This run uses the IHP SG13G2 PDK with a modified .lib file. The gates' delay, capacitance and power values were changed, so the results differ from those of the original IHP SG13G2. The other PDK files (.lef, .gds, wire RC) are unchanged.

<file path="src/rtl/fetch_unit_if.sv">
`default_nettype none
// ============================================================================
// Module   : fetch_unit_if
// Purpose  : Instruction-memory read bus between the fetch stage and memory.
//            Request/acknowledge handshake: the master raises req with a
//            stable addr, and the slave answers with ack and data.
// Signals  : req   master->slave  read request
//            addr  master->slave  read address (ADDR_WIDTH)
//            ack   slave->master  read data valid
//            data  slave->master  read data (DATA_WIDTH)
// Revision : 1.0  initial release
// ============================================================================
interface fetch_unit_if #(
    parameter int ADDR_WIDTH = 8,
    parameter int DATA_WIDTH = 16
) ();
    logic                  req;
    logic [ADDR_WIDTH-1:0] addr;
    logic                  ack;
    logic [DATA_WIDTH-1:0] data;

    modport master (output req, output addr, input ack, input data);
    modport slave  (input req, input addr, output ack, output data);
endinterface
`default_nettype wire

</file>
<file path="src/rtl/fetch_unit.sv">
`default_nettype none
// ============================================================================
// Module   : fetch_unit
// Purpose  : Instruction-fetch stage ahead of the sequence control matrix.
//            Holds the PC and a single-entry return-address register, applies
//            the sequencer's PC strobes, and runs a req/ack instruction-memory
//            read on i_ir_ld, latching the result into the IR.
// Ports    : clk          system clock, rising edge
//            rst_n        asynchronous active-low reset
//            i_pc_rst     synchronous PC clear (highest priority)
//            i_pc_ld      load PC from source selected by i_pc_src
//            i_pc_inc     PC <= PC + WORD_SIZE (lowest priority)
//            i_pc_src     00 PC+WORD_SIZE, 01 branch, 10 stack, 11 zero
//            i_bra_src    0 relative (PC + signed IR[7:0]), 1 absolute
//            i_stk_ld     stack <= PC + WORD_SIZE (pre-update PC)
//            i_ir_ld      fetch request strobe
//            mem          instruction-memory bus (master side)
//            o_ir         instruction register
//            o_ir_valid   one-cycle pulse when IR is reloaded
//            o_pc         program counter
//            o_busy       fetch in progress
//            o_fetch_err  sticky: fetch timeout or i_ir_ld while waiting
// Revision : 1.0  initial release
// ============================================================================
module fetch_unit #(
    parameter int ADDR_WIDTH = 8,
    parameter int DATA_WIDTH = 16,
    parameter int WORD_SIZE  = 1,
    parameter int MAX_WAIT   = 15
) (
    input  wire                   clk,
    input  wire                   rst_n,
    input  wire                   i_pc_rst,
    input  wire                   i_pc_inc,
    input  wire                   i_pc_ld,
    input  wire [1:0]             i_pc_src,
    input  wire                   i_bra_src,
    input  wire                   i_stk_ld,
    input  wire                   i_ir_ld,
    fetch_unit_if.master          mem,
    output logic [DATA_WIDTH-1:0] o_ir,
    output logic                  o_ir_valid,
    output logic [ADDR_WIDTH-1:0] o_pc,
    output logic                  o_busy,
    output logic                  o_fetch_err
);

    localparam logic [ADDR_WIDTH-1:0] c_word      = ADDR_WIDTH'(WORD_SIZE);
    localparam logic [7:0]            c_wait_last = 8'(MAX_WAIT - 1);

    typedef enum logic [1:0] {
        S_IDLE = 2'd0,
        S_WAIT = 2'd1,
        S_DONE = 2'd2
    } state_t;

    state_t                r_state,  w_state_nxt;
    logic [ADDR_WIDTH-1:0] r_pc,     w_pc_nxt;
    logic [ADDR_WIDTH-1:0] r_stk,    w_stk_nxt;
    logic [DATA_WIDTH-1:0] r_ir,     w_ir_nxt;
    logic [ADDR_WIDTH-1:0] r_addr,   w_addr_nxt;
    logic                  r_req,    w_req_nxt;
    logic                  r_valid,  w_valid_nxt;
    logic                  r_busy,   w_busy_nxt;
    logic                  r_err,    w_err_nxt;
    logic [7:0]            r_cnt,    w_cnt_nxt;

    logic [ADDR_WIDTH-1:0] w_pc_plus;
    logic [ADDR_WIDTH-1:0] w_bra_target;

    // Branch target always comes from the registered IR, never from
    // data still in flight on the memory bus.
    assign w_pc_plus    = r_pc + c_word;
    assign w_bra_target = i_bra_src ? ADDR_WIDTH'(r_ir[7:0])
                                    : r_pc + ADDR_WIDTH'($signed(r_ir[7:0]));

    always_ff @(posedge clk or negedge rst_n) begin
        if (!rst_n) begin
            r_state <= S_IDLE;
            r_pc    <= '0;
            r_stk   <= '0;
            r_ir    <= '0;
            r_addr  <= '0;
            r_req   <= 1'b0;
            r_valid <= 1'b0;
            r_busy  <= 1'b0;
            r_err   <= 1'b0;
            r_cnt   <= '0;
        end else begin
            r_state <= w_state_nxt;
            r_pc    <= w_pc_nxt;
            r_stk   <= w_stk_nxt;
            r_ir    <= w_ir_nxt;
            r_addr  <= w_addr_nxt;
            r_req   <= w_req_nxt;
            r_valid <= w_valid_nxt;
            r_busy  <= w_busy_nxt;
            r_err   <= w_err_nxt;
            r_cnt   <= w_cnt_nxt;
        end
    end

    always_comb begin
        w_state_nxt = r_state;
        w_pc_nxt    = r_pc;
        w_stk_nxt   = r_stk;
        w_ir_nxt    = r_ir;
        w_addr_nxt  = r_addr;
        w_req_nxt   = r_req;
        w_valid_nxt = 1'b0;
        w_busy_nxt  = r_busy;
        w_err_nxt   = r_err;
        w_cnt_nxt   = r_cnt;

        // PC update; everything reads the pre-update PC and stack, so a
        // same-cycle stack load plus PC_Src=10 swaps cleanly.
        if (i_pc_rst) begin
            w_pc_nxt = '0;
        end else if (i_pc_ld) begin
            case (i_pc_src)
                2'b00:   w_pc_nxt = w_pc_plus;
                2'b01:   w_pc_nxt = w_bra_target;
                2'b10:   w_pc_nxt = r_stk;
                default: w_pc_nxt = '0;
            endcase
        end else if (i_pc_inc) begin
            w_pc_nxt = w_pc_plus;
        end

        if (i_stk_ld) begin
            w_stk_nxt = w_pc_plus;
        end

        case (r_state)
            S_IDLE, S_DONE: begin
                // DONE accepts a new request directly for back-to-back fetch.
                w_busy_nxt  = 1'b0;
                w_state_nxt = S_IDLE;
                if (i_ir_ld) begin
                    w_addr_nxt  = r_pc;
                    w_req_nxt   = 1'b1;
                    w_busy_nxt  = 1'b1;
                    w_cnt_nxt   = '0;
                    w_state_nxt = S_WAIT;
                end
            end
            S_WAIT: begin
                if (i_ir_ld) begin
                    w_err_nxt = 1'b1;
                end
                // Ack is tested before the timeout so a last-cycle ack wins.
                if (mem.ack) begin
                    w_ir_nxt    = mem.data;
                    w_req_nxt   = 1'b0;
                    w_valid_nxt = 1'b1;
                    w_state_nxt = S_DONE;
                end else if (r_cnt == c_wait_last) begin
                    w_req_nxt   = 1'b0;
                    w_err_nxt   = 1'b1;
                    w_busy_nxt  = 1'b0;
                    w_state_nxt = S_IDLE;
                end else begin
                    w_cnt_nxt = r_cnt + 8'd1;
                end
            end
            default: begin
                w_req_nxt   = 1'b0;
                w_busy_nxt  = 1'b0;
                w_state_nxt = S_IDLE;
            end
        endcase
    end

    assign mem.req     = r_req;
    assign mem.addr    = r_addr;
    assign o_ir        = r_ir;
    assign o_ir_valid  = r_valid;
    assign o_pc        = r_pc;
    assign o_busy      = r_busy;
    assign o_fetch_err = r_err;

endmodule
`default_nettype wire

</file>
<file path="src/flat_wrapper.sv">
// flat-port wrapper written by rule: the top's interface ports become plain ports
module fetch_unit_flat 
#(
    parameter int ADDR_WIDTH = 8,
    parameter int DATA_WIDTH = 16,
    parameter int WORD_SIZE  = 1,
    parameter int MAX_WAIT   = 15
)
  (clk, rst_n, i_pc_rst, i_pc_inc, i_pc_ld, i_pc_src, i_bra_src, i_stk_ld, i_ir_ld, o_ir, o_ir_valid, o_pc, o_busy, o_fetch_err, mem_req, mem_addr, mem_ack, mem_data);
  fetch_unit_if #(.ADDR_WIDTH(ADDR_WIDTH), .DATA_WIDTH(DATA_WIDTH)) mem_i ();
  input  wire clk;
  input  wire rst_n;
  input  wire i_pc_rst;
  input  wire i_pc_inc;
  input  wire i_pc_ld;
  input  wire [1:0] i_pc_src;
  input  wire i_bra_src;
  input  wire i_stk_ld;
  input  wire i_ir_ld;
  output logic [DATA_WIDTH-1:0] o_ir;
  output logic o_ir_valid;
  output logic [ADDR_WIDTH-1:0] o_pc;
  output logic o_busy;
  output logic o_fetch_err;
  output wire logic [$bits(mem_i.req)-1:0] mem_req;
  output wire logic [$bits(mem_i.addr)-1:0] mem_addr;
  input wire logic [$bits(mem_i.ack)-1:0] mem_ack;
  input wire logic [$bits(mem_i.data)-1:0] mem_data;
  assign mem_req = mem_i.req;
  assign mem_addr = mem_i.addr;
  assign mem_i.ack = mem_ack;
  assign mem_i.data = mem_data;
  fetch_unit #(.ADDR_WIDTH(ADDR_WIDTH), .DATA_WIDTH(DATA_WIDTH), .WORD_SIZE(WORD_SIZE), .MAX_WAIT(MAX_WAIT)) u_core (.clk(clk), .rst_n(rst_n), .i_pc_rst(i_pc_rst), .i_pc_inc(i_pc_inc), .i_pc_ld(i_pc_ld), .i_pc_src(i_pc_src), .i_bra_src(i_bra_src), .i_stk_ld(i_stk_ld), .i_ir_ld(i_ir_ld), .mem(mem_i), .o_ir(o_ir), .o_ir_valid(o_ir_valid), .o_pc(o_pc), .o_busy(o_busy), .o_fetch_err(o_fetch_err));
endmodule
</file>
<file path="config.mk">
export PLATFORM = ihp-sg13g2
export DESIGN_NAME = fetch_unit_flat
export DESIGN_NICKNAME = d
export VERILOG_FILES = /design/src/rtl/fetch_unit_if.sv /design/src/rtl/fetch_unit.sv /design/src/flat_wrapper.sv
export SDC_FILE = /design/constraint.sdc
export NUM_CORES = 1
export LEC_CHECK = 0
export BUFFER_PORTS_ARGS = -buffer_cell sg13g2_buf_2
export CORE_AREA = 20 20 137 105
export CTS_BUF_LIST = sg13g2_buf_2 sg13g2_buf_4 sg13g2_buf_8
export CTS_CLUSTER_DIAMETER = 50
export DETAILED_ROUTE_END_ITERATION = 16
export DIE_AREA = 0 0 157 125
export LIB_FILES = /design/modified/sg13g2_stdcell_typ_1p20V_25C.lib
export PLACE_DENSITY = 0.87
export SYNTH_ARGS = -nofsm -noshare
export SYNTH_HDL_FRONTEND = slang
export SYNTH_SLANG_ARGS = --single-unit
</file>
<file path="constraint.sdc">
create_clock -name clk -period 5 [get_ports clk]
set_input_delay 1 -clock clk [delete_from_list [all_inputs] [get_ports clk]]
set_output_delay 1 -clock clk [all_outputs]
set_load 0.005 [all_outputs]
</file>
<file path="ihp-sg13g2_excerpts/config.mk">
# Some lines of ihp-sg13g2/config.mk
# A value set with ?= is a default, which the design's own settings replace.
export DONT_USE_CELLS += \
sg13g2_lgcp_1 \
sg13g2_sighold \
sg13g2_slgcp_1 \
sg13g2_dfrbp_2
export IO_PLACER_V ?= Metal2
export IO_PLACER_H ?= Metal3
export CORE_MARGIN ?= 17.5
export PLACE_DENSITY ?= 0.65
export MIN_ROUTING_LAYER    ?= Metal2
export MAX_ROUTING_LAYER    ?= Metal5
</file>
<file path="ihp-sg13g2_excerpts/tech.lef">
# Some lines of ihp-sg13g2/lef/sg13g2_tech.lef
LAYER Metal2
  TYPE ROUTING ;
  DIRECTION VERTICAL ;
  PITCH 0.48 ;
  WIDTH 0.20 ;
END Metal2
LAYER Metal3
  TYPE ROUTING ;
  DIRECTION HORIZONTAL ;
  PITCH 0.42 ;
  WIDTH 0.20 ;
END Metal3
LAYER Metal4
  TYPE ROUTING ;
  DIRECTION VERTICAL ;
  PITCH 0.48 ;
  WIDTH 0.20 ;
END Metal4
LAYER Metal5
  TYPE ROUTING ;
  DIRECTION HORIZONTAL ;
  PITCH 0.42 ;
  WIDTH 0.20 ;
END Metal5
# Some lines of ihp-sg13g2/lef/sg13g2_stdcell.lef
SITE CoreSite
  CLASS CORE ;
  SIZE 0.48 BY 3.78 ;
END CoreSite
</file>
<file path="ihp-sg13g2_excerpts/setRC.tcl">
# Some lines of ihp-sg13g2/setRC.tcl
# Resistance in kohm and capacitance in pF, per um of wire. Final timing uses extracted values instead.
set_layer_rc -layer Metal2 -resistance 2.53519E-03 -capacitance 1.69121E-04
set_layer_rc -layer Metal3 -resistance 1.54329E-03 -capacitance 1.82832E-04
set_layer_rc -layer Metal4 -resistance 6.31424E-04 -capacitance 1.66454E-04
set_layer_rc -layer Metal5 -resistance 6.84051E-04 -capacitance 8.57431E-05
set_wire_rc -signal -resistance 2.07259E-03 -capacitance 1.73072E-04
set_wire_rc -clock -resistance 2.48603E-03 -capacitance 1.44812E-04
</file>
<file path="ihp-sg13g2_excerpts/modified/cells.lib">
/* modified .lib (not the original values) */
/* An excerpt, not the whole library; the values are the modified ones that the flow read. It holds,
   for a selection of cell families, the type with the most instances after synthesis (run 1). It
   also covers part of the worst setup path after layout (run 1). Some of that path's arcs have
   their delay table, with only the index points near the path's slews and loads. Where several
   tables fit an arc's edges, the slowest sets its delay; tables that set no delay on this path are
   left out. Further tables are examples, with their first few index points only. Other cells,
   attributes and tables are omitted. */
/* /design/modified/sg13g2_stdcell_typ_1p20V_25C.lib (modified) */
library (sg13g2_stdcell_typ_1p20V_25C) {
  delay_model : table_lookup;
  capacitive_load_unit (1,pf);
  leakage_power_unit : "1pW";
  time_unit : "1ns";
  voltage_unit : "1V";
  input_threshold_pct_fall : 50;
  input_threshold_pct_rise : 50;
  nom_voltage : 1.2;
  output_threshold_pct_fall : 50;
  output_threshold_pct_rise : 50;
  slew_lower_threshold_pct_fall : 20;
  slew_lower_threshold_pct_rise : 20;
  slew_upper_threshold_pct_fall : 80;
  slew_upper_threshold_pct_rise : 80;
  power_lut_template (POWER_7x7ds1) {
    variable_1 : input_transition_time;
    variable_2 : total_output_net_capacitance;
  }
  lu_table_template (TIMING_DELAY_7x7ds1) {
    variable_1 : input_net_transition;
    variable_2 : total_output_net_capacitance;
  }
  power_lut_template (passive_POWER_7x1ds1) {
    variable_1 : input_transition_time;
  }
  cell (sg13g2_a21oi_1) {
    area : 9.072;
    cell_leakage_power : 95.0159;
    pin (Y) {
      direction : "output";
      function : "!((A1*A2)+B1)";
    }
    pin (A1) {
      direction : "input";
      capacitance : 0.00379754;
    }
    pin (A2) {
      direction : "input";
      capacitance : 0.00384236;
    }
    pin (B1) {
      direction : "input";
      capacitance : 0.00362665;
    }
  }
  cell (sg13g2_a221oi_1) {
    area : 14.5152;
    pin (Y) {
      direction : "output";
      function : "!((A1*A2)+(B1*B2)+C1)";
      timing () {
        related_pin : "A1";
        timing_sense : negative_unate;
        timing_type : combinational;
        when : "(A2 * !B1 * !B2 * !C1)";
        cell_fall (TIMING_DELAY_7x7ds1) {
          index_1 ("0.174, 0.3294");
          index_2 ("0.001, 0.0234");
          values ( \
            "0.160875, 0.33411", \
            "0.212132, 0.424113" \
          );
        }
      }
    }
    pin (A1) {
      direction : "input";
      capacitance : 0.00373785;
    }
    pin (A2) {
      direction : "input";
      capacitance : 0.00378311;
    }
    pin (B1) {
      direction : "input";
      capacitance : 0.00368491;
    }
    pin (B2) {
      direction : "input";
      capacitance : 0.00380594;
    }
    pin (C1) {
      direction : "input";
      capacitance : 0.00359843;
    }
  }
  cell (sg13g2_and2_1) {
    area : 9.072;
    cell_leakage_power : 143.114;
    pin (X) {
      direction : "output";
      function : "(A*B)";
      timing () {
        related_pin : "A";
        timing_sense : positive_unate;
        timing_type : combinational;
        cell_rise (TIMING_DELAY_7x7ds1) {
          index_1 ("0.0186, 0.0966");
          index_2 ("0.001, 0.0234, 0.039");
          values ( \
            "0.0742532, 0.151292, 0.200239", \
            "0.110306, 0.188434, 0.237297" \
          );
        }
      }
    }
    pin (A) {
      direction : "input";
      capacitance : 0.0031782;
    }
    pin (B) {
      direction : "input";
      capacitance : 0.00317015;
    }
  }
  cell (sg13g2_buf_1) {
    area : 7.2576;
    cell_leakage_power : 90.4599;
    pin (X) {
      direction : "output";
      function : "A";
      timing () {
        related_pin : "A";
        timing_sense : positive_unate;
        timing_type : combinational;
        cell_rise (TIMING_DELAY_7x7ds1) {
          index_1 ("0.0966, 0.174, 0.3294");
          index_2 ("0.039, 0.0648");
          values ( \
            "0.325959, 0.447326", \
            "0.36224, 0.483812", \
            "0.416054, 0.537077" \
          );
        }
      }
    }
    pin (A) {
      direction : "input";
      capacitance : 0.00321401;
    }
  }
  cell (sg13g2_dfrbpq_1) {
    area : 48.9888;
    cell_leakage_power : 382.887;
    pin (Q) {
      direction : "output";
      function : "IQ";
      timing () {
        related_pin : "CLK";
        timing_sense : non_unate;
        timing_type : rising_edge;
        cell_rise (TIMING_DELAY_7x7ds1) {
          index_1 ("0.0186, 0.0966, 0.174");
          index_2 ("0.0234, 0.039");
          values ( \
            "0.376645, 0.450282", \
            "0.441493, 0.515328", \
            "0.484925, 0.558741" \
          );
        }
      }
    }
    pin (CLK) {
      direction : "input";
      capacitance : 0.00312974;
      internal_power () {
        rise_power (passive_POWER_7x1ds1) {
          index_1 ("0.0186, 0.0966, 0.174");
          values ( \
            "0.015576, 0.0150313, 0.0150685" \
          );
        }
      }
    }
    pin (D) {
      direction : "input";
      capacitance : 0.00160417;
    }
    pin (RESET_B) {
      direction : "input";
      capacitance : 0.00574793;
    }
    ff (IQ,IQN) {
      clear : "RESET_B'";
      clocked_on : "CLK";
      next_state : "D";
    }
  }
  cell (sg13g2_inv_1) {
    area : 5.4432;
    cell_leakage_power : 40.9521;
    pin (Y) {
      direction : "output";
      function : "!(A)";
      timing () {
        related_pin : "A";
        timing_sense : negative_unate;
        timing_type : combinational;
        cell_rise (TIMING_DELAY_7x7ds1) {
          index_1 ("0.0186, 0.0966");
          index_2 ("0.001, 0.0234, 0.039");
          values ( \
            "0.0353713, 0.146023, 0.220396", \
            "0.0685134, 0.219092, 0.296428" \
          );
        }
      }
    }
    pin (A) {
      direction : "input";
      capacitance : 0.00364166;
    }
  }
  cell (sg13g2_mux2_1) {
    area : 18.144;
    cell_leakage_power : 209.388;
    pin (X) {
      direction : "output";
      function : "(!S*A0)+(S*A1)";
      timing () {
        related_pin : "A0";
        timing_sense : positive_unate;
        timing_type : combinational;
        cell_rise (TIMING_DELAY_7x7ds1) {
          index_1 ("0.0186, 0.0966, 0.174");
          index_2 ("0.001, 0.0234, 0.039");
          values ( \
            "0.0800954, 0.151691, 0.196694", \
            "0.1161, 0.188033, 0.233133", \
            "0.1406, 0.213439, 0.258684" \
          );
        }
      }
      internal_power () {
        related_pin : "S";
        rise_power (POWER_7x7ds1) {
          index_1 ("0.0186, 0.0966");
          index_2 ("0.001, 0.0234, 0.039");
          values ( \
            "0.0147951, 0.0154155, 0.0154603", \
            "0.0146463, 0.0152352, 0.0153304" \
          );
        }
      }
    }
    pin (A0) {
      direction : "input";
      capacitance : 0.00367033;
    }
    pin (A1) {
      direction : "input";
      capacitance : 0.00380769;
    }
    pin (S) {
      direction : "input";
      capacitance : 0.00666641;
    }
  }
  cell (sg13g2_nand2_1) {
    area : 7.2576;
    cell_leakage_power : 66.6214;
    pin (Y) {
      direction : "output";
      function : "!(A*B)";
    }
    pin (A) {
      direction : "input";
      capacitance : 0.00349198;
    }
    pin (B) {
      direction : "input";
      capacitance : 0.00360353;
    }
  }
  cell (sg13g2_nand3b_1) {
    area : 12.7008;
    pin (Y) {
      direction : "output";
      function : "!(!A_N*B*C)";
      timing () {
        related_pin : "A_N";
        timing_sense : positive_unate;
        timing_type : combinational;
        cell_fall (TIMING_DELAY_7x7ds1) {
          index_1 ("0.0966, 0.174");
          index_2 ("0.001, 0.0234, 0.039");
          values ( \
            "0.131405, 0.299677, 0.413855", \
            "0.155101, 0.323463, 0.43787" \
          );
        }
      }
    }
    pin (A_N) {
      direction : "input";
      capacitance : 0.0026893;
    }
    pin (B) {
      direction : "input";
      capacitance : 0.00359744;
    }
    pin (C) {
      direction : "input";
      capacitance : 0.00361771;
    }
  }
  cell (sg13g2_nor2_1) {
    area : 7.2576;
    cell_leakage_power : 51.4126;
    pin (Y) {
      direction : "output";
      function : "!(A+B)";
    }
    pin (A) {
      direction : "input";
      capacitance : 0.00301027;
    }
    pin (B) {
      direction : "input";
      capacitance : 0.00288987;
    }
  }
  cell (sg13g2_nor4_2) {
    area : 21.7728;
    pin (Y) {
      direction : "output";
      function : "!(A+B+C+D)";
      timing () {
        related_pin : "C";
        timing_sense : negative_unate;
        timing_type : combinational;
        cell_rise (TIMING_DELAY_7x7ds1) {
          index_1 ("0.174, 0.3294");
          index_2 ("0.001, 0.0468, 0.078");
          values ( \
            "0.211039, 0.671236, 0.969471", \
            "0.24779, 0.750471, 1.05151" \
          );
        }
      }
    }
    pin (A) {
      direction : "input";
      capacitance : 0.00570129;
    }
    pin (B) {
      direction : "input";
      capacitance : 0.00565999;
    }
    pin (C) {
      direction : "input";
      capacitance : 0.00561534;
    }
    pin (D) {
      direction : "input";
      capacitance : 0.00547863;
    }
  }
  cell (sg13g2_o21ai_1) {
    area : 9.072;
    cell_leakage_power : 92.4472;
    pin (Y) {
      direction : "output";
      function : "!((A1+A2)*B1)";
      timing () {
        related_pin : "A1";
        timing_sense : negative_unate;
        timing_type : combinational;
        cell_fall (TIMING_DELAY_7x7ds1) {
          index_1 ("0.174, 0.3294");
          index_2 ("0.001, 0.0234");
          values ( \
            "0.139323, 0.319762", \
            "0.172779, 0.394551" \
          );
        }
      }
      internal_power () {
        related_pin : "B1";
        rise_power (POWER_7x7ds1) {
          index_1 ("0.0186, 0.0966, 0.174");
          index_2 ("0.001, 0.0234, 0.039");
          values ( \
            "0.00277909, 0.00362184, 0.00360933", \
            "0.00252741, 0.00323452, 0.00329847", \
            "0.00277073, 0.00299714, 0.0032209" \
          );
        }
      }
    }
    pin (A1) {
      direction : "input";
      capacitance : 0.00340527;
    }
    pin (A2) {
      direction : "input";
      capacitance : 0.00337401;
    }
    pin (B1) {
      direction : "input";
      capacitance : 0.00324173;
    }
  }
  cell (sg13g2_or2_1) {
    area : 9.072;
    pin (X) {
      direction : "output";
      function : "(A+B)";
      timing () {
        related_pin : "A";
        timing_sense : positive_unate;
        timing_type : combinational;
        cell_rise (TIMING_DELAY_7x7ds1) {
          index_1 ("0.174, 0.3294");
          index_2 ("0.0234, 0.039, 0.0648");
          values ( \
            "0.29948, 0.369861, 0.485785", \
            "0.358751, 0.428965, 0.54532" \
          );
        }
      }
    }
    pin (A) {
      direction : "input";
      capacitance : 0.00249344;
    }
    pin (B) {
      direction : "input";
      capacitance : 0.00232009;
    }
  }
  cell (sg13g2_or4_1) {
    area : 14.5152;
    cell_leakage_power : 130.314;
    pin (X) {
      direction : "output";
      function : "(A+B+C+D)";
    }
    pin (A) {
      direction : "input";
      capacitance : 0.00261373;
    }
    pin (B) {
      direction : "input";
      capacitance : 0.00252212;
    }
    pin (C) {
      direction : "input";
      capacitance : 0.00248903;
    }
    pin (D) {
      direction : "input";
      capacitance : 0.00240611;
    }
  }
  cell (sg13g2_xnor2_1) {
    area : 14.5152;
    cell_leakage_power : 157.761;
    pin (Y) {
      direction : "output";
      function : "!(A^B)";
      timing () {
        related_pin : "A";
        timing_sense : non_unate;
        timing_type : combinational;
        cell_rise (TIMING_DELAY_7x7ds1) {
          index_1 ("0.0186, 0.0966");
          index_2 ("0.001, 0.0234");
          values ( \
            "0.0647314, 0.221834", \
            "0.097506, 0.260114" \
          );
        }
      }
    }
    pin (A) {
      direction : "input";
      capacitance : 0.00635262;
    }
    pin (B) {
      direction : "input";
      capacitance : 0.00574979;
    }
  }
}
</file>
(results with the modified .lib)
# Word level (Yosys, flattened, before mapping)
# Index checks and enable logic that the tools add are counted.
# totals
register_bits,54
elab_cells,58
# classes
eq_ne,10
n_addsub,3
muxes,25
n_reduce_logical,10
# ops
cell,count
8-bit two-way mux,7
8-bit case mux with 3 select lines,1
8-bit by 1-bit adder with 8-bit output (second input constant),2
8-bit case mux with 2 select lines,1
1-bit two-way mux,11
8-bit adder,1
8-bit by 4-bit == test with 1-bit output (second input constant),1
2-bit AND reduction,4
2-bit inequality test (second input constant),3
2-bit by 1-bit == test with 1-bit output (second input constant),2
2-bit == test (second input constant),2
2-bit zero test,2
2-bit two-way mux,2
1-bit case mux with 2 select lines,2
2-bit case mux with 2 select lines,1
4-bit AND reduction,1
3-bit by 2-bit inequality test with 1-bit output (second input constant),1
3-bit nonzero test,1
2-bit by 1-bit inequality test with 1-bit output (second input constant),1
2-bit nonzero test,1
2-bit OR reduction,1

# Logic depth before layout (Yosys ltp)
# Gate-level depths: netlist (run 1).
# logic_depth
word_depth,5
mapped_depth,9
depth_no_buf,7

# Worst setup path after synthesis (run 1)
# Ideal clock, no wire load.
# synth_path
path_kind,in2reg
from,in i_pc_src[0]
to,"reg u_core.r_pc[7], in the netlist u_core.o_pc[7]"
setup_time_ns,0.214
stages,7
t_arrival_ns,2.278
slack_ns,2.508
cell_sequence,nor2b_1 and2_1 nand2_1 o21ai_1 nand3_1 o21ai_1 nand3b_1
# synth_via
elab_chain_cells,4
elab_cells_between_ends,6
cone_classes,eq/ne (2); mux (3); reduce/logical (1)
# synth_lines
item,line,rtl
from (decl),flat_wrapper.sv:16,input wire [1:0] i_pc_src;
"2-bit == test, or another cell as far along",fetch_unit.sv:120,case (i_pc_src)
8-bit case mux with 3 select lines (*),fetch_unit.sv:120,
8-bit two-way mux (*),fetch_unit.sv:119,end else if (i_pc_ld) begin
8-bit two-way mux (*),fetch_unit.sv:117,if (i_pc_rst) begin
to (signal assigned),fetch_unit.sv:91,r_pc <= w_pc_nxt;
to (decl),fetch_unit.sv:58,"logic [ADDR_WIDTH-1:0] r_pc, w_pc_nxt;"
# Every way passes the cells marked *; elsewhere a longest branch is shown, timed or not.
# A chain may end at the register's enable or synchronous reset.

# Final worst setup path (run 1)
# layout_path
from,"reg u_core.r_pc[2], in the netlist u_core.o_pc[2]"
to,"reg u_core.r_pc[7], in the netlist u_core.o_pc[7]"
# layout_via
elab_chain_cells,5
elab_cells_between_ends,7
cone_classes,add/sub (2); mux (5)
# layout_lines
item,line,rtl
8-bit adder,fetch_unit.sv:75,: r_pc + ADDR_WIDTH'($signed(r_ir[7:0]));
8-bit two-way mux,fetch_unit.sv:74,assign w_bra_target = i_bra_src ? ADDR_WIDTH'(r_ir[7:0])
8-bit case mux with 3 select lines,fetch_unit.sv:120,
8-bit two-way mux (*),fetch_unit.sv:119,
8-bit two-way mux (*),fetch_unit.sv:117,
# Every way passes the cells marked *; elsewhere a longest branch is shown, timed or not. The select of a mux whose other input is x is not followed.

# Use of the excerpt's cells after synthesis (run 1)
# synth_cells_by_type
cell_type,count,area_um2
dfrbpq_1,54,2645.4
o21ai_1,37,335.7
a21oi_1,31,281.2
nand2_1,30,217.7
nor2_1,30,217.7
mux2_1,25,453.6
inv_1,17,92.5
and2_1,10,90.7
xnor2_1,9,130.6
a221oi_1,7,101.6
buf_1,6,43.5
nand3b_1,4,50.8
nor4_2,1,21.8
or4_1,1,14.5
or2_1,1,9.1
other types (19),75,861.7
total,338,5568.2

# Slew, load and delay along the final worst setup path (run 1)
# Loads are pin plus wire capacitance. Wire resistance can move a delay away from a plain table lookup.
# layout_path_start
path_kind,reg2reg
launch_clk_at_ns,0.4718
# layout_path_arcs
cell_type,arc,edges,input_wire_delay_ns,input_transition_ns,fanout,load_cap_pF,arc_delay_ns
dfrbpq_1,CLK->Q,rise->rise,0.0000,0.0900,5,0.0310,0.4719
buf_1,A->X,rise->rise,0.0004,0.2233,8,0.0446,0.4050
or2_1,A->X,rise->rise,0.0008,0.3160,6,0.0304,0.3848
a21oi_1,A2->Y,rise->fall,0.0004,0.2110,2,0.0079,0.1951
a21oi_1,B1->Y,fall->rise,0.0000,0.1610,3,0.0160,0.2725
a221oi_1,A1->Y,rise->fall,0.0001,0.2482,1,0.0076,0.2419
nor4_2,C->Y,fall->rise,0.0001,0.1848,2,0.0143,0.3478
o21ai_1,A1->Y,rise->fall,0.0003,0.3002,1,0.0040,0.1946
nand3b_1,A_N->Y,fall->fall,0.0000,0.1172,1,0.0033,0.1552
# layout_path_end
t_arrival_ns,3.1428
t_required_ns,5.2886
slack_ns,2.1459

(results with the modified .lib)
==> results of run 1 <==
==> synthesized netlist by cell type (all sizes together) (4+ instances only) <==
| master | instances |
|---|---|
| nor2b | 8 |
| nand3b | 4 |
| nand3 | 10 |
| dfrbpq | 54 |
| and2 | 10 |
| xnor2 | 9 |
| xor2 | 7 |
| o21ai | 37 |
| nor3 | 5 |
| nor4 | 4 |
| nand2 | 30 |
| mux2 | 25 |
| a22oi | 4 |
| inv | 17 |
| nand2b | 11 |
| buf | 15 |
| nor2 | 32 |
| a21oi | 31 |
| a21o | 7 |
| a221oi | 7 |
==> routing by layer <==
metal	routed length, um	GRT usage, %	part of all wire (%)
Metal2	5404	18.13	50
Metal3	5154	12.95	48
Metal4	281	0.02319	2.6
Metal5	0	0	0
==> worst max-delay path, stage by stage, from the launching register on <==
cell and delay [ns]:
dfrbpq_1 0.47, buf_1 0.41, or2_1 0.38, a21oi_1 0.20
a21oi_1 0.27, a221oi_1 0.24, nor4_2 0.35, o21ai_1 0.19
nand3b_1 0.16
==> cell type report <==
type / count / share of cell area (%)
Clock inverter: 2 / 0.1742
Multi-Input combinational cell: 252 / 42.26
Timing Repair Buffer: 85 / 11.67
Sequential cell: 54 / 42.32
Inverter: 17 / 1.480
Clock buffer: 9 / 2.090
==> registers in the layout, indices dropped and copies added (netlist names) <==
register	flops
u_core.o_busy	1
u_core.r_stk	8
u_core.o_ir_valid	1
u_core.o_pc	8
u_core.o_ir	16
u_core.mem.req	1
u_core.o_fetch_err	1
u_core.mem.addr	8
u_core.r_cnt	8
u_core.r_state	2
==> power by group through the flow <==
stage,combinational (W),clock (W),sequential [W]
2_1_floorplan,0.000218,0,0.00102
3_3_place_gp,0.000320,0,0.00103
3_5_place_dp,0.000328,0,0.00104
4_1_cts,0.000329,0.000191,0.00102
5_1_grt,0.000354,0.000207,0.00102
6_report,0.000326,0.000187,0.00102
==> cell usage in the layout, fill, tap and decap left out, drive strengths merged, types with 7 or more instances in the layout <==
cell / instances
a21o: 7
a21oi: 31
a221oi: 7
and2: 10
buf: 94
dfrbpq: 54
inv: 19
mux2: 25
nand2: 30
nand2b: 11
nand3: 10
nor2: 32
nor2b: 8
o21ai: 37
xnor2: 9
xor2: 7
==> stage by stage <==
stage                     instances  setup WS, ns  cell area [sq um]  util (%)
after floorplan                 338         2.508               5568         -
after global placement          408         2.132               6109     65.98
after detailed placement        408         2.046               6109     65.98
after CTS                       419         2.175               6251     67.51
after global routing            419         1.912               6251     67.51
final                           419         2.146               6251     67.51
==> path summary, 6_finish.rpt <==
| check | from | cells past startpoint | slack, ns | to |
|---|---|---|---|---|
| setup / recovery | u_core.o_pc[2] | 8 | 2.15 | u_core.o_pc[7] |
| hold / removal | u_core.o_fetch_err | 1 | 0.50 | u_core.o_fetch_err |
| hold reg to reg | u_core.o_fetch_err | 1 | 0.50 | u_core.o_fetch_err |
| max in group asynchronous | rst_n | 4 | 2.57 | u_core.mem.addr[4] |
| setup reg to reg | u_core.o_pc[2] | 8 | 2.15 | u_core.o_pc[7] |
| min in group asynchronous | rst_n | 1 | 0.93 | u_core.r_stk[5] |
==> cell families (layout without fill, tap and decap cells) <==
family	count (synthesis)	count (layout)
xor+xnor	16	16
flops	54	54
mux	25	25
simple gates	125	125
buf+inv	32	113
compound gates	86	86
==> flow_summary.json, run 1 <==
{
  "status": "finished clean",
  "ys_ff_latch": 54,
  "grt_remaining_overflow": 0,
  "cts_resized": 0,
  "required_ns": 5.29,
  "seqPwrFrac_pct": 66.4,
  "synth_comb_area_leader": "simple AND/OR/NAND/NOR gates",
  "maxCapViolCount": 0,
  "routedWlPerCell_um": 25.87,
  "fmax_mhz": 350.4,
  "synth_area_sq_um": 5568,
  "clk_pin_slew_ns": 0.10,
  "holdWs_ns": 0.4987,
  "via_count": 2609,
  "rsz0062_at_grt": "false",
  "synth-seq-area-share_pct": 47.51,
  "final-seq-area_sq_um": 2645,
  "die_h_um": 125,
  "clock-sinks": 54,
  "power.leakage_nw": 161.2,
  "drv_fanout": 0,
  "p_int_w": 0.001236,
  "cts_buffers": 9,
  "p_clk_share_pct": 12.3,
  "boundaryPins": 63,
  "period_share_pct": 57.08,
  "avgSynthCellArea_sq_um": 16.47,
  "peakVddDrop_v": 0.003627,
  "synth.distinct_cells": 34,
  "die-area_sq_um": 19630,
  "yosysTopAreaCellShare_pct": 47.51,
  "drive_gt1_share_pct": 18.38,
  "drt_wl_total_um": 10840,
  "rows": 21,
  "drv_slew": 0,
  "finalSetupTns_ns": 0,
  "crit_arrival_ns": 3.14,
  "fin_nets": 446,
  "layout_min_cycle_time_ns": 2.854,
  "port_buffers": 62,
  "multi_input_area_sq_um": 2642,
  "ys.flop_type": "dfrbpq_1",
  "htreeDepth": 3,
  "p_switching_w": 0.0002936,
  "fin_skew_ns": 0.01666,
  "worstSkewPairLatency_ns": 0.48,
  "pwr-share-comb_pct": 21.3,
  "syn_inst": 338,
  "area_growth_pct": 12.25,
  "power_w": 0.001530,
  "tightestPinTransition_ns": 0.5329,
  "root_buffer": "buf_4",
  "syn-num-nets": 365,
  "slew-limit-headroom_pct": 78.75,
  "ant_nets": 0,
  "netlist_top_cells_area": "dfrbpq_1, mux2_1, o21ai_1",
  "p_per_area_nw_per_um2": 244.7,
  "synthMuxAreaShare_pct": 8.146,
  "synth-compound-area-share_pct": 15.31,
  "drt_iter0_drc": 110,
  "start_util_pct": 60.14,
  "p_sw_share_pct": 19.19,
  "startpoint_type": "flop",
  "crit_path_end_kind": "flop",
  "fillers": 473,
  "tapCellCount": 0,
  "synth_largest_area_cell": "dfrbpq_1",
  "dp_hpwl_um": 8608,
  "antenna_found_initial": 0,
  "n_antenna_cell": 0,
  "ys_warn_count": 1,
  "drc": 0,
  "cts_setup_buffers": 0,
  "synth-simple-area-share_pct": 19.81,
  "die_w_um": 157,
  "core-area_sq_um": 9259,
  "hold_violations": 0,
  "crit_fanout": 8,
  "grt_pass1_vias": 2684,
  "crit_type": "flop to flop",
  "cts_buffer_depth": 2,
  "drt-pass1-iter-count": 4,
  "grt_pass1_wl_um": 16910,
  "routabilityCongestion": 0.5265,
  "setup_viol": 0,
  "cts_tree": "done",
  "hold_class": "flop to flop",
  "viasPerCell": 6.227,
  "grt_max_degree": 9,
  "grt_util_all_layers_pct": 7.643,
  "synthXorXnorAreaFrac_pct": 4.171,
  "cts_hold_buf": 0
}
No activity file was read; power rests on OpenSTA's default activity.
==> run 2: changes to the inputs <==
Settings changed: ABC_AREA set to 1, CORE_AREA 20 20 137 105 to 20 20 139 107, DIE_AREA 0 0 157 125 to 0 0 159 127, PLACE_DENSITY 0.87 to 0.81.
Clock period 5 ns to 2.4 ns, I/O delays scaled along.
(results with the modified .lib)
==> run 2 against run 1 <==
  * Worst hold slack worse by 0.24 ns
  * Non-clock buffer count is 18 higher
  * Sequential share of layout area is 2.3 points higher
  * Design area is 4.7% lower
  * Combinational power is 90% higher
  * Worst setup slack worse by 2.0 ns
  * Highest routed layer unchanged
==> flow_summary.json, run 2 <==
{
  "status": "finished clean",
  "drive_gt1_share_pct": 25.48,
  "fin_skew_ns": 0.01420,
  "p_clk_share_pct": 12.2,
  "die-area_sq_um": 20190,
  "drv_fanout": 0,
  "root_buffer": "buf_4",
  "syn-num-nets": 334,
  "boundaryPins": 63,
  "power.leakage_nw": 200.4,
  "synth_largest_area_cell": "dfrbpq_1",
  "layout_min_cycle_time_ns": 2.270,
  "yosysMostFrequentCell": "dfrbpq_1",
  "yosys-top-cells-count": "dfrbpq_1, nand2_1, inv_1",
  "drt-pass1-iter-count": 4,
  "htreeDepth": 3,
  "synth.distinct_cells": 28,
  "fin_nets": 443,
  "largest_register_ffs": 16,
  "synth_area_sq_um": 4966,
  "crit_arrival_ns": 2.56,
  "startpoint_type": "flop",
  "fin_util_pct": 60.42,
  "routabilityCongestion": 0.5537,
  "drc": 0,
  "p_per_area_nw_per_um2": 527.6,
  "cts_tree": "done",
  "core-area_sq_um": 9859,
  "routedWlPerCell_um": 23.95,
  "final_common_cell": "buf_2",
  "synth-seq-area-share_pct": 53.27,
  "ys.flop_type": "dfrbpq_1",
  "fmax_mhz": 440.6,
  "period_share_pct": 94.58,
  "crit_type": "flop to flop",
  "netlist_top_cells_area": "dfrbpq_1, nand2_1, o21ai_1",
  "tapCellCount": 0,
  "slew-limit-headroom_pct": 79.38,
  "final_cell_mix": "buf_2, dfrbpq_1, nand2_1, inv_1, buf_1",
  "setup_viol": 0,
  "clk_pin_slew_ns": 0.10,
  "finalNonFillerCells": 416,
  "drt_iter0_drc": 120,
  "seqPwrFrac_pct": 68.0,
  "die_w_um": 159,
  "crit_path_end_kind": "flop",
  "peakVddDrop_v": 0.006005,
  "multi_input_area_sq_um": 2048,
  "ys_ff_latch": 54,
  "grt_pass1_vias": 2451,
  "final-seq-area_sq_um": 2656,
  "cts_buffers": 9,
  "area_growth_pct": 19.95,
  "cts_buffer_depth": 2,
  "grt_util_all_layers_pct": 6.697,
  "ys_warn_count": 1,
  "hold_class": "input pin to flop",
  "grt_max_degree": 9,
  "required_ns": 2.69,
  "grt_remaining_overflow": 0,
  "pwr-share-comb_pct": 19.8,
  "p_int_w": 0.002564,
  "p_switching_w": 0.0005784,
  "fillers": 538,
  "n_antenna_cell": 0,
  "grt_pass1_wl_um": 15180,
  "crit_fanout": 4,
  "maxCapViolCount": 0,
  "antenna_found_initial": 0,
  "drv_slew": 0,
  "ant_nets": 0,
  "dpl.cell_count": 396,
  "via_count": 2401,
  "avgSynthCellArea_sq_um": 16.18,
  "start_util_pct": 50.37,
  "drt_wl_total_um": 9965,
  "clock-sinks": 54,
  "worstSkewPairLatency_ns": 0.48,
  "hold_violations": 0,
  "die_h_um": 127,
  "port_buffers": 62,
  "tightestPinTransition_ns": 0.5170,
  "p_sw_share_pct": 18.41,
  "syn_inst": 307,
  "rows": 22,
  "dp_hpwl_um": 8171,
  "yosysTopAreaCellShare_pct": 53.27,
  "viasPerCell": 5.772
}
run 2: cell count changes after synthesis, sizes merged, moves of 4 or more:
cell	previous run	this run
nand2b	11	1
o21ai	37	33
and2	10	5
a21o	7	2
nor2b	8	0
mux2	25	15
nand2	30	53
inv	17	40
buf	15	5
a221oi	7	1
run 2: layer usage:
layer	wire [um]	GRT usage [%]	vias up	share of wire (%)
Metal5	0	0	-	0
Metal1	-	-	1273	-
Metal4	262	0	0	2.6
Metal2	4659	15.22	1080	47
Metal3	5043	11.97	48	51
run 2: cells by family (layout without fill, tap and decap cells):
group                  Yosys count  count (layout)  share of synthesized area [%]
AND/OR/NAND/NOR                111             111                          18.71
AO/OA/AOI/OAI                   68              68                          12.71
multiplexers                    15              15                          5.480
flip-flops                      54              54                          53.27
XOR/XNOR                        14              14                          4.092
buffers and inverters           45             154                          5.736
run 2: repair_timing:
| action | 4_1_cts | 5_1_grt |
|---|---|---|
| endpoints found under the hold margin | 0 | 0 |
| setup buffers | 0 | 9 |
| gates resized for setup | 1 | 9 |
| endpoints found under the setup margin | 1 | 6 |
| pin swaps | 0 | 6 |
| hold buffers | 0 | 0 |
run 2: cell type report:
class	instances	share of cell area, %
clock buffers	9	2.193
clock inverters	2	0.1828
inverters	40	4.021
multi-input cells	208	34.39
flip-flops and latches	54	44.59
repair buffers	103	14.62
run 2: worst max-delay path, cell delays in order (launching register included):
cell,delay (ns)
dfrbpq_2,0.41
inv_4,0.09
nor2_2,0.13
nand2_2,0.10
nand3_1,0.09
nand3_1,0.18
nand2_2,0.10
nand2_2,0.09
nand2_2,0.06
nand2_2,0.08
nand2_2,0.07
nand2_2,0.08
nand2_1,0.10
nand2_2,0.09
nand3_1,0.07
nand2_1,0.08
nand3_1,0.07
nand2_1,0.08
nand2_1,0.06
nand2_1,0.06
run 2: power by group through the flow:
| stage | logic (W) | registers [W] | clock network, W |
|---|---|---|---|
| 4_1_cts | 0.000606 | 0.00214 | 0.000398 |
| 3_5_place_dp | 0.000606 | 0.00218 | 0 |
| 2_1_floorplan | 0.000352 | 0.00216 | 0 |
| 5_1_grt | 0.000671 | 0.00215 | 0.000427 |
| 6_report | 0.000621 | 0.00214 | 0.000385 |
| 3_3_place_gp | 0.000591 | 0.00217 | 0 |
run 2: final timing paths:
check	cells past startpoint	slack (ns)	start	to
worst max register to register	19	0.13	u_core.o_pc[0]	u_core.o_pc[7]
worst max-delay path	19	0.13	u_core.o_pc[0]	u_core.o_pc[7]
worst min register to register	1	0.51	u_core.o_fetch_err	u_core.o_fetch_err
min in group asynchronous	2	0.77	rst_n	u_core.o_ir[1]
max in group asynchronous	3	1.19	rst_n	u_core.r_state[1]
worst min-delay path	2	0.26	mem_data[4]	u_core.o_ir[4]
run 2: stage by stage:
step	TNS (ns)	worst slack, ns	instance area, sq um	hold WS, ns	power (W)
2_1_floorplan	0	0.1761	4966	0.4463	0.002511
3_3_place_gp	0	0.1806	5724	0.4543	0.002764
3_5_place_dp	0	0.03903	5724	0.4701	0.002782
4_1_cts	0	0.001283	5868	0.2421	0.003140
5_1_grt	-0.03830	-0.03334	5957	0.2099	0.003253
6_report	0	0.1301	5957	0.2624	0.003142
==> run 3: changes to the inputs <==
--- a/config.mk
+++ b/config.mk
@@ -15,4 +15,5 @@
 export LIB_FILES = /design/modified/sg13g2_stdcell_typ_1p20V_25C.lib
 export PLACE_DENSITY = 0.81
+export SLEW_MARGIN = 20
 export SYNTH_ARGS = -nofsm -noshare
 export SYNTH_HDL_FRONTEND = slang
==> constraint.sdc (replaced) <==
create_clock -name clk -period 2.4 [get_ports clk]
set_input_delay 0.24 -clock clk [delete_from_list [all_inputs] [get_ports clk]]
set_output_delay 0.24 -clock clk [all_outputs]
set_load 0.005 [all_outputs]
(results with the modified .lib)
==> run 3 against run 2 <==
  * Cell count is 3.6% higher
  * Combinational power is 3% higher
  * Sequential share of layout area is 1.9 points lower
  * Routed wire length is 3.4% higher
  * Via count is 0.25% higher
  * First-iteration DRC count is 43% lower
  * Register-to-register slack worse by 0.04 ns
  * Design area is 4.4% higher
  * Count of clock-buffer cells in the layout stayed put
  * Non-clock buffer count is 15 higher
  * Sequential power hardly changed
  * Worst hold slack worse by 0.20 ns
  * Critical endpoint is now u_core.o_pc[4]
  * Largest cell class unchanged
  * Largest power group unchanged
  * Highest routed layer unchanged
==> flow_summary.json, run 3 (synthesis gave the netlist of run 2 again) <==
{
  "worstSkewPairLatency_ns": 0.48,
  "multi_input_area_sq_um": 2047,
  "fin_skew_ns": 0.01131,
  "cts_tree": "done",
  "maxCapViolCount": 0,
  "clock-sinks": 54,
  "drive_gt1_share_pct": 24.13,
  "rows": 22,
  "drt_iter0_drc": 69,
  "critPathBufInv": 2,
  "final-seq-area_sq_um": 2654,
  "final_common_cell": "buf_2",
  "grt_remaining_overflow": 0,
  "power_w": 0.003164,
  "ant_nets": 0,
  "crit_chain": "inv_8, nor2_2, nand2_2, nand3_1, nand3_1, nand2_2, buf_1, xnor2_1, a21oi_1, a21oi_1, nor2_1, o21ai_1, o21ai_1",
  "grt_pass1_vias": 2454,
  "die-area_sq_um": 20190,
  "crit_type": "flop to flop",
  "drv_fanout": 0,
  "n_antenna_cell": 0,
  "core-area_sq_um": 9859,
  "cts_buffers": 9,
  "fmax_mhz": 432.7,
  "layout_min_cycle_time_ns": 2.311,
  "final_cell_mix": "buf_2, dfrbpq_1, nand2_1, inv_1, buf_1",
  "required_ns": 2.67,
  "boundaryPins": 63,
  "r2r-end": "u_core.o_pc[4]",
  "p_per_area_nw_per_um2": 508.8,
  "die_h_um": 127,
  "crit_fanout": 3,
  "dp_hpwl_um": 8172,
  "die_w_um": 159,
  "grt_util_all_layers_pct": 6.835,
  "hold_class": "input pin to flop",
  "grt_pass1_wl_um": 15660,
  "cp_slowest_cell": "dfrbpq_2",
  "slew-limit-headroom_pct": 75.73,
  "drv_slew": 0,
  "hold_path.startpoint": "mem_data[0]",
  "cp_top_family": "simple AND/OR/NAND/NOR gates",
  "start_util_pct": 50.37,
  "r2r-start": "u_core.o_ir[0]",
  "rrSetupSlack_ns": 0.09,
  "fin_nets": 458,
  "setup_ws_ns": 0.08869,
  "routedWlPerCell_um": 23.90,
  "fillers": 495,
  "port_buffers": 62,
  "period_share_pct": 96.30,
  "crit_path_end_kind": "flop",
  "drt-pass1-iter-count": 4,
  "htreeDepth": 3,
  "tapCellCount": 0,
  "min_path_cells": 3,
  "startpoint_type": "flop",
  "max_stage_delay_ns": 0.43,
  "root_buffer": "buf_4",
  "setup_viol": 0,
  "pre_cts_ws_ns": 0.03217,
  "drt_wl_total_um": 10300,
  "cts_buffer_depth": 2,
  "finalSetupTns_ns": 0,
  "clk_pin_slew_ns": 0.10,
  "hold_end": "u_core.o_ir[0]",
  "tightestPinTransition_ns": 0.6085,
  "rsz0062_at_grt": "true",
  "largest_register_ffs": 16,
  "routabilityCongestion": 0.5543,
  "grt_max_degree": 9,
  "power.leakage_nw": 196.3,
  "ff2ff_path_depth": 13,
  "drc": 0,
  "holdWs_ns": 0.06674,
  "crit_arrival_ns": 2.58,
  "hold_violations": 0,
  "antenna_found_initial": 0,
  "status": "finished clean",
  "viasPerCell": 5.585,
  "via_count": 2407,
  "area_growth_pct": 25.25,
  "peakVddDrop_v": 0.007442
}
-- run 3: timing repair --
action	CTS	global route
endpoints found under the hold margin	13	3
hold buffers	13	3
cloned	0	0
setup endpoints to repair	1	6
pin swaps	0	8
gates resized for setup	2	8
setup buffers	0	12
-- run 3: layout make-up --
| class | count | area share, % |
|---|---|---|
| multi-input cells | 208 | 32.91 |
| clock buffers | 9 | 2.100 |
| flip-flops and latches | 54 | 42.68 |
| clock inverters | 2 | 0.1750 |
| inverters | 40 | 3.851 |
| repair buffers | 118 | 18.29 |
-- run 3: metal layers --
layer / wire length, um / share of wire [%] / vias up / global-route usage [%]
Metal2: 5105 / 50 / 1052 / 15.96
Metal4: 262 / 2.5 / 0 / 0.09307
Metal1: - / - / 1299 / -
Metal3: 4934 / 48 / 56 / 11.83
Metal5: 0 / 0 / - / 0
-- run 3: power by group --
group	total (W)	switching (W)	internal (W)
clock network	0.000383	0.000205	0.000177
logic	0.000639	0.000273	0.000366
registers	0.00214	0.000105	0.00204
-- run 3: worst max path at each step --
stage,start,to,slack (ns),cells past startpoint
after floorplan,u_core.o_pc[0],u_core.o_pc[7],0.18,13
after global placement,u_core.o_pc[0],u_core.o_pc[7],0.17,13
after detailed placement,u_core.o_ir[0],u_core.o_pc[7],0.03,18
after CTS,u_core.o_ir[1],u_core.o_pc[7],0.01,17
after global routing,u_core.r_cnt[1],u_core.r_cnt[7],-0.05,11
final,u_core.o_ir[0],u_core.o_pc[4],0.09,13
-- run 3: worst register-to-register path: stages, from the launching register on --
cell and delay [ns]:
dfrbpq_2 0.43, inv_8 0.07, nor2_2 0.17, nand2_2 0.10, nand3_1 0.10, nand3_1 0.17, nand2_2 0.11, buf_1 0.17
xnor2_1 0.13, a21oi_1 0.15, a21oi_1 0.14, nor2_1 0.09, o21ai_1 0.18, o21ai_1 0.11
-- run 3: per-stage QoR --
step / area [sq um] / utilization [%] / instances
after floorplan: 4966 / - / 307
after global placement: 5706 / 57.88 / 392
after detailed placement: 5706 / 57.88 / 392
after CTS: 6064 / 61.50 / 416
after global routing: 6220 / 63.08 / 431
final: 6220 / 63.08 / 431
